$ cat src/rtl/lspc_irq_ctrl.sv
// -----------------------------------------------------------------------------
// lspc_irq_ctrl
//
// Interrupt controller that sits downstream of lspc_timer. It merges three
// interrupt sources into pending flags:
//   - the timer IRQ level from lspc_timer,
//   - the vertical-blank IRQ level from the raster logic,
//   - a one-shot cold-boot IRQ raised on reset release.
// It drives the 68K active-low interrupt priority level with a fixed priority
// of boot (level 3) > timer (level 2) > VBL (level 1).
//
// Parameters
//   SYNC_STAGES  synchroniser depth for TIMER_IRQ and VBL_IRQ (2..3)
//   BOOT_IRQ_EN  1 = boot flag is raised on reset release, 0 = never raised
//
// Ports
//   CLK_24M      in   1  system clock, all state on its rising edge
//   RESET        in   1  asynchronous, active-high reset
//   TIMER_IRQ    in   1  timer IRQ level, asynchronous to CLK_24M
//   VBL_IRQ      in   1  vertical-blank IRQ level, asynchronous to CLK_24M
//   WR_IRQ_ACK   in   1  one-cycle write strobe for the acknowledge register
//   M68K_DATA    in   3  ack mask: bit0 boot, bit1 timer, bit2 VBL
//   nIPL         out  3  68K interrupt priority level, active low
//   IRQ_PENDING  out  3  pending flags {vbl, timer, boot}
//   IRQ_MISSED   out  3  sticky overrun flags, same bit order as IRQ_PENDING
// -----------------------------------------------------------------------------
module lspc_irq_ctrl #(
    parameter int SYNC_STAGES = 2,
    parameter bit BOOT_IRQ_EN = 1'b1
) (
    input  logic       CLK_24M,
    input  logic       RESET,
    input  logic       TIMER_IRQ,
    input  logic       VBL_IRQ,
    input  logic       WR_IRQ_ACK,
    input  logic [2:0] M68K_DATA,
    output logic [2:0] nIPL,
    output logic [2:0] IRQ_PENDING,
    output logic [2:0] IRQ_MISSED
);

    logic [SYNC_STAGES-1:0] timerSync_q;
    logic [SYNC_STAGES-1:0] vblSync_q;
    logic                   timerPrev_q;
    logic                   vblPrev_q;
    logic                   bootDone_q;
    logic [2:0]             pend_q;
    logic [2:0]             pend_d;
    logic [2:0]             missed_q;
    logic [2:0]             missed_d;
    logic [2:0]             nIpl_q;
    logic [2:0]             nIpl_d;
    logic [2:0]             setPulse;
    logic [2:0]             ackMask;
    logic [2:0]             level;

    // Synchronisers for the two asynchronous levels, plus a one-flop history
    // of the synchronised value used by the rising-edge detectors. bootDone_q
    // marks that the first edge after reset release has already passed, so
    // the boot flag is raised exactly once per reset.
    always_ff @(posedge CLK_24M or posedge RESET) begin
        if (RESET) begin
            timerSync_q <= '0;
            vblSync_q   <= '0;
            timerPrev_q <= 1'b0;
            vblPrev_q   <= 1'b0;
            bootDone_q  <= 1'b0;
        end else begin
            timerSync_q <= {timerSync_q[SYNC_STAGES-2:0], TIMER_IRQ};
            vblSync_q   <= {vblSync_q[SYNC_STAGES-2:0], VBL_IRQ};
            timerPrev_q <= timerSync_q[SYNC_STAGES-1];
            vblPrev_q   <= vblSync_q[SYNC_STAGES-1];
            bootDone_q  <= 1'b1;
        end
    end

    // Flag update. A set pulse always wins over an ack of the same bit so a
    // new event is never lost; the overrun flag is only raised when a set
    // lands on a bit that is already pending and is not being acked, and any
    // ack of a bit clears its overrun flag. The priority encode looks at the
    // current pending flags, so nIPL follows pend one edge later.
    always_comb begin
        ackMask  = WR_IRQ_ACK ? M68K_DATA : 3'b000;
        setPulse = {vblSync_q[SYNC_STAGES-1] & ~vblPrev_q,
                    timerSync_q[SYNC_STAGES-1] & ~timerPrev_q,
                    ~bootDone_q & BOOT_IRQ_EN};
        pend_d   = setPulse | (pend_q & ~ackMask);
        missed_d = (missed_q | (setPulse & pend_q)) & ~ackMask;
        level    = 3'd0;
        if (pend_q[0]) begin
            level = 3'd3;
        end else if (pend_q[1]) begin
            level = 3'd2;
        end else if (pend_q[2]) begin
            level = 3'd1;
        end
        nIpl_d = ~level;
    end

    // All outputs come straight from flops so nIPL can never glitch through
    // an intermediate code while the pending flags change.
    always_ff @(posedge CLK_24M or posedge RESET) begin
        if (RESET) begin
            pend_q   <= 3'b000;
            missed_q <= 3'b000;
            nIpl_q   <= 3'b111;
        end else begin
            pend_q   <= pend_d;
            missed_q <= missed_d;
            nIpl_q   <= nIpl_d;
        end
    end

    assign nIPL        = nIpl_q;
    assign IRQ_PENDING = pend_q;
    assign IRQ_MISSED  = missed_q;

endmodule

$ cat config.mk
export PLATFORM = asap7
export DESIGN_NAME = lspc_irq_ctrl
export DESIGN_NICKNAME = d
export VERILOG_FILES = /design/src/rtl/lspc_irq_ctrl.sv
export SDC_FILE = /design/constraint.sdc
export NUM_CORES = 1
export LEC_CHECK = 0
export ABC_AREA = 1
export BUFFER_PORTS_ARGS = -buffer_cell BUFx2_ASAP7_75t_R
export CORE_AREA = 1 1 5.1 5.3
export CORNER = TC
export CTS_BUF_LIST = BUFx16f_ASAP7_75t_R
export DETAILED_ROUTE_END_ITERATION = 10
export DIE_AREA = 0 0 6.1 6.3
export GPL_TIMING_DRIVEN = 0
export HOLD_SLACK_MARGIN = 6.0
export MAX_ROUTING_LAYER = M5
export PLACE_DENSITY = 0.83
export SKIP_LAST_GASP = 1
export SYNTH_ARGS = -nofsm -noshare
export SYNTH_HDL_FRONTEND = slang
export SYNTH_SLANG_ARGS = --single-unit
$ cat constraint.sdc
# times in ps, capacitances in fF
create_clock -name CLK_24M -period 290 [get_ports CLK_24M]
set_clock_uncertainty 5 [all_clocks]
set_input_delay 14.5 -clock CLK_24M [delete_from_list [all_inputs] [get_ports CLK_24M]]
set_output_delay 14.5 -clock CLK_24M [all_outputs]
set_load 5 [all_outputs]
==> results.tsv <==
metric	value	unit
status	finished, final reports clean	
WP data arrival	154	ps
PostCTS Resize Cnt	0	
delay-heaviest family, CP	flip-flops	
Final Cycle Share	0.598	
minimum clock period	173	ps
Post-Route WL	114	microns
critical path depth in cells	2	
simple-gate share of the synthesized area	0.0799	
Die Area	38.4	sq um
H-tree depth	1	
CTS max path bufs	2	
post-route ant nets	0	
Ports	17	
Crit. Startpoint	IRQ_PENDING[0]	
synth warn	1	
compound-cell area share of the yosys netlist	0.123	
clk sink count	15	
1st-iter DRT viols	3	
post-synthesis adder-cell area fraction	0	
row cnt	15	
CTS tree	done	
Total Routing Usage GR	0.0552	
first-pass GRT wire length	197	microns
syn avg cell area	0.165	sq um
CP Capture Type	primary output	
port bufs	15	
Worst Setup Slack, final	117	ps
Clk Latency, worst-skew pair	35	ps
max-cap viol count	0	
CP startpoint kind	register	
Initial Util	0.512	
final setup vio count	0	
core area	16.4	sq um
setup tns final	0	ps
R2R Path End	IRQ_MISSED[1]	
critical path's slowest cell	DFFASRHQNx1	
Die Y	6.30	microns
Final HPWL DP	93.7	microns
crit path max fanout	4	
worst r2r path cells	3	
grt total ovfl	0	
VDD IR max	4210	uV
routability congestion estimate	0.515	
final hold violation count	0	
routed via count	500	
Hold Crit Class	primary input to register	
Die X	6.10	microns
Num CTS Buffers	3	
Cell Pwr Density	14400	nW/um^2
vias per inst	4.07	
RSZ-0062 raised after global routing	no	
Nets	102	
data required time of the critical path	271	ps
ant diodes	0	
pin count of the biggest net entering global routing	16	
Reg2Reg Setup Slack	149	ps
Synth Cell Area	8.40	sq um
post-CTS setup buffer count	0	
clk root buf	BUFx16f	
worst-margin pin slew	127	ps
Pleak	7.96	nW
xor and xnor area share after synthesis	0	
Setup crit end	IRQ_PENDING[0]	
DR WL/cell	0.927	microns
max-slew violations	0	
area growth from synthesis to layout	49.8	%
clk slew on worst S/H paths	9	ps
RR Startpoint	IRQ_PENDING[1]	
Place WS	146	ps
largest family of logic cells by synthesized area	compound AO/OA/AOI/OAI gates	
vias in the first global route	486	
register area share after synthesis	0.677	
unique cell type count in the Yosys netlist	12	
Slew headroom	0.603	
Pre-antenna DRT Iters	3	
share of layout cells above drive strength 1	0.376	
CP cell instances	INVx3, BUFx2	
Max stage delay on crit path	75	ps
CP Buf/Inv Count	2	
type of the worst setup path	register to primary output	
flops & latches, synth	15	
fmax	5760	MHz
DRC	0	
Mapped Cells	51	
[cells by family after synthesis]
family / Yosys count
buffers and inverters: 19
AO/OA/AOI/OAI: 9
flip-flops: 15
other: 1
AND/OR/NAND/NOR: 7
[area by class of cell]
type                            count  area (sq um)
Inverter                           18         0.889
Multi-Input combinational cell     16          1.71
Buffer                              1        0.0729
Sequential cell                    15          5.69
Clock buffer                        3         0.962
Fill cell                          86          3.82
Tap cell                           30         0.875
Timing Repair Buffer               22          1.60
Clock inverter                      1        0.0437
Tie cell                           17         0.744
[worst register-to-register path: stages, from the launching register on]
cell and delay, ps:
DFFASRHQNx1 69, AOI21x1 22, INVx2 12, OAI21x1 13
[cell usage after synthesis]
master | number | area (sq um)
AOI21x1 | 5 | 0.583
NAND2x1 | 4 | 0.350
DFFASRHQNx1 | 15 | 5.69
OA21x2 | 1 | 0.102
INVx2 | 3 | 0.175
INVx1 | 13 | 0.569
INVx3 | 2 | 0.146
BUFx2 | 1 | 0.0729
TIEHIx1 | 1 | 0.0437
NAND2x2 | 1 | 0.146
OAI21x1 | 3 | 0.350
AND2x2 | 2 | 0.175
[report_power, final]
group | internal, mW | total (mW) | switching, mW
sequential | 0.0543 | 0.0582 | 0.00383
combinational | 0.00950 | 0.0266 | 0.0171
clock | 0.0721 | 0.0961 | 0.0241
[worst min path at each step]
stage | start | to | slack [ps] | cells after the start
finish | M68K_DATA[1] | IRQ_MISSED[1] | 6 | 4
global route | M68K_DATA[1] | IRQ_MISSED[1] | 7 | 4
CTS | M68K_DATA[1] | IRQ_MISSED[1] | 6 | 4
detailed placement | VBL_IRQ | vblSync_q[0] | 15 | 1
global placement | TIMER_IRQ | timerSync_q[0] | 15 | 1
floorplan | TIMER_IRQ | timerSync_q[0] | -0.9 | 0
[cells in the final DEF (no fill, tap or decap)]
master       synthesis  layout
BUFx2                1      23
INVx1               13      14
OA21x2               1       1
INVx3                2       2
NAND2x2              1       1
NAND2x1              4       4
INVx2                3       3
AOI21x1              5       5
DFFASRHQNx1         15      15
OAI21x1              3       3
BUFx16f              0       3
AND2x2               2       2
TIEHIx1              1      17
[layer usage]
metal	vias to the layer above	GRT usage	wire (microns)
M6	0	-	0
M1	208	-	-
M5	0	0.0239	6
M2	253	0.0781	35
M4	10	0.0241	12
M3	29	0.0830	59
M7	-	-	0
[metrics by stage]
step                std cells  instance area (sq um)  total power [mW]  hold slack, ps   util
global placement          112                   11.1            0.0838            15.0  0.675
CTS                       123                   12.6             0.182            6.13  0.767
floorplan                  67                   9.10            0.0766          -0.876      -
finish                    123                   12.6             0.181            5.62  0.767
global route              123                   12.6             0.186            7.33  0.767
detailed placement        112                   11.1            0.0842            15.0  0.675
[state kept, by name, summed over array words and instances (netlist names)]
| signal | count |
|---|---|
| IRQ_MISSED | 3 |
| IRQ_PENDING | 3 |
| nIPL | 2 |
| timerSync_q | 2 |
| vblSync_q | 2 |
| bootDone_q | 1 |
| timerPrev_q | 1 |
| vblPrev_q | 1 |
[timing repair]
action                                  4_1_cts  5_1_grt
hold buffers                                  7        0
endpoints found under the setup margin        0        0
hold endpoints to repair                     17        0
Note: power is estimated with default switching activity, not from simulation.
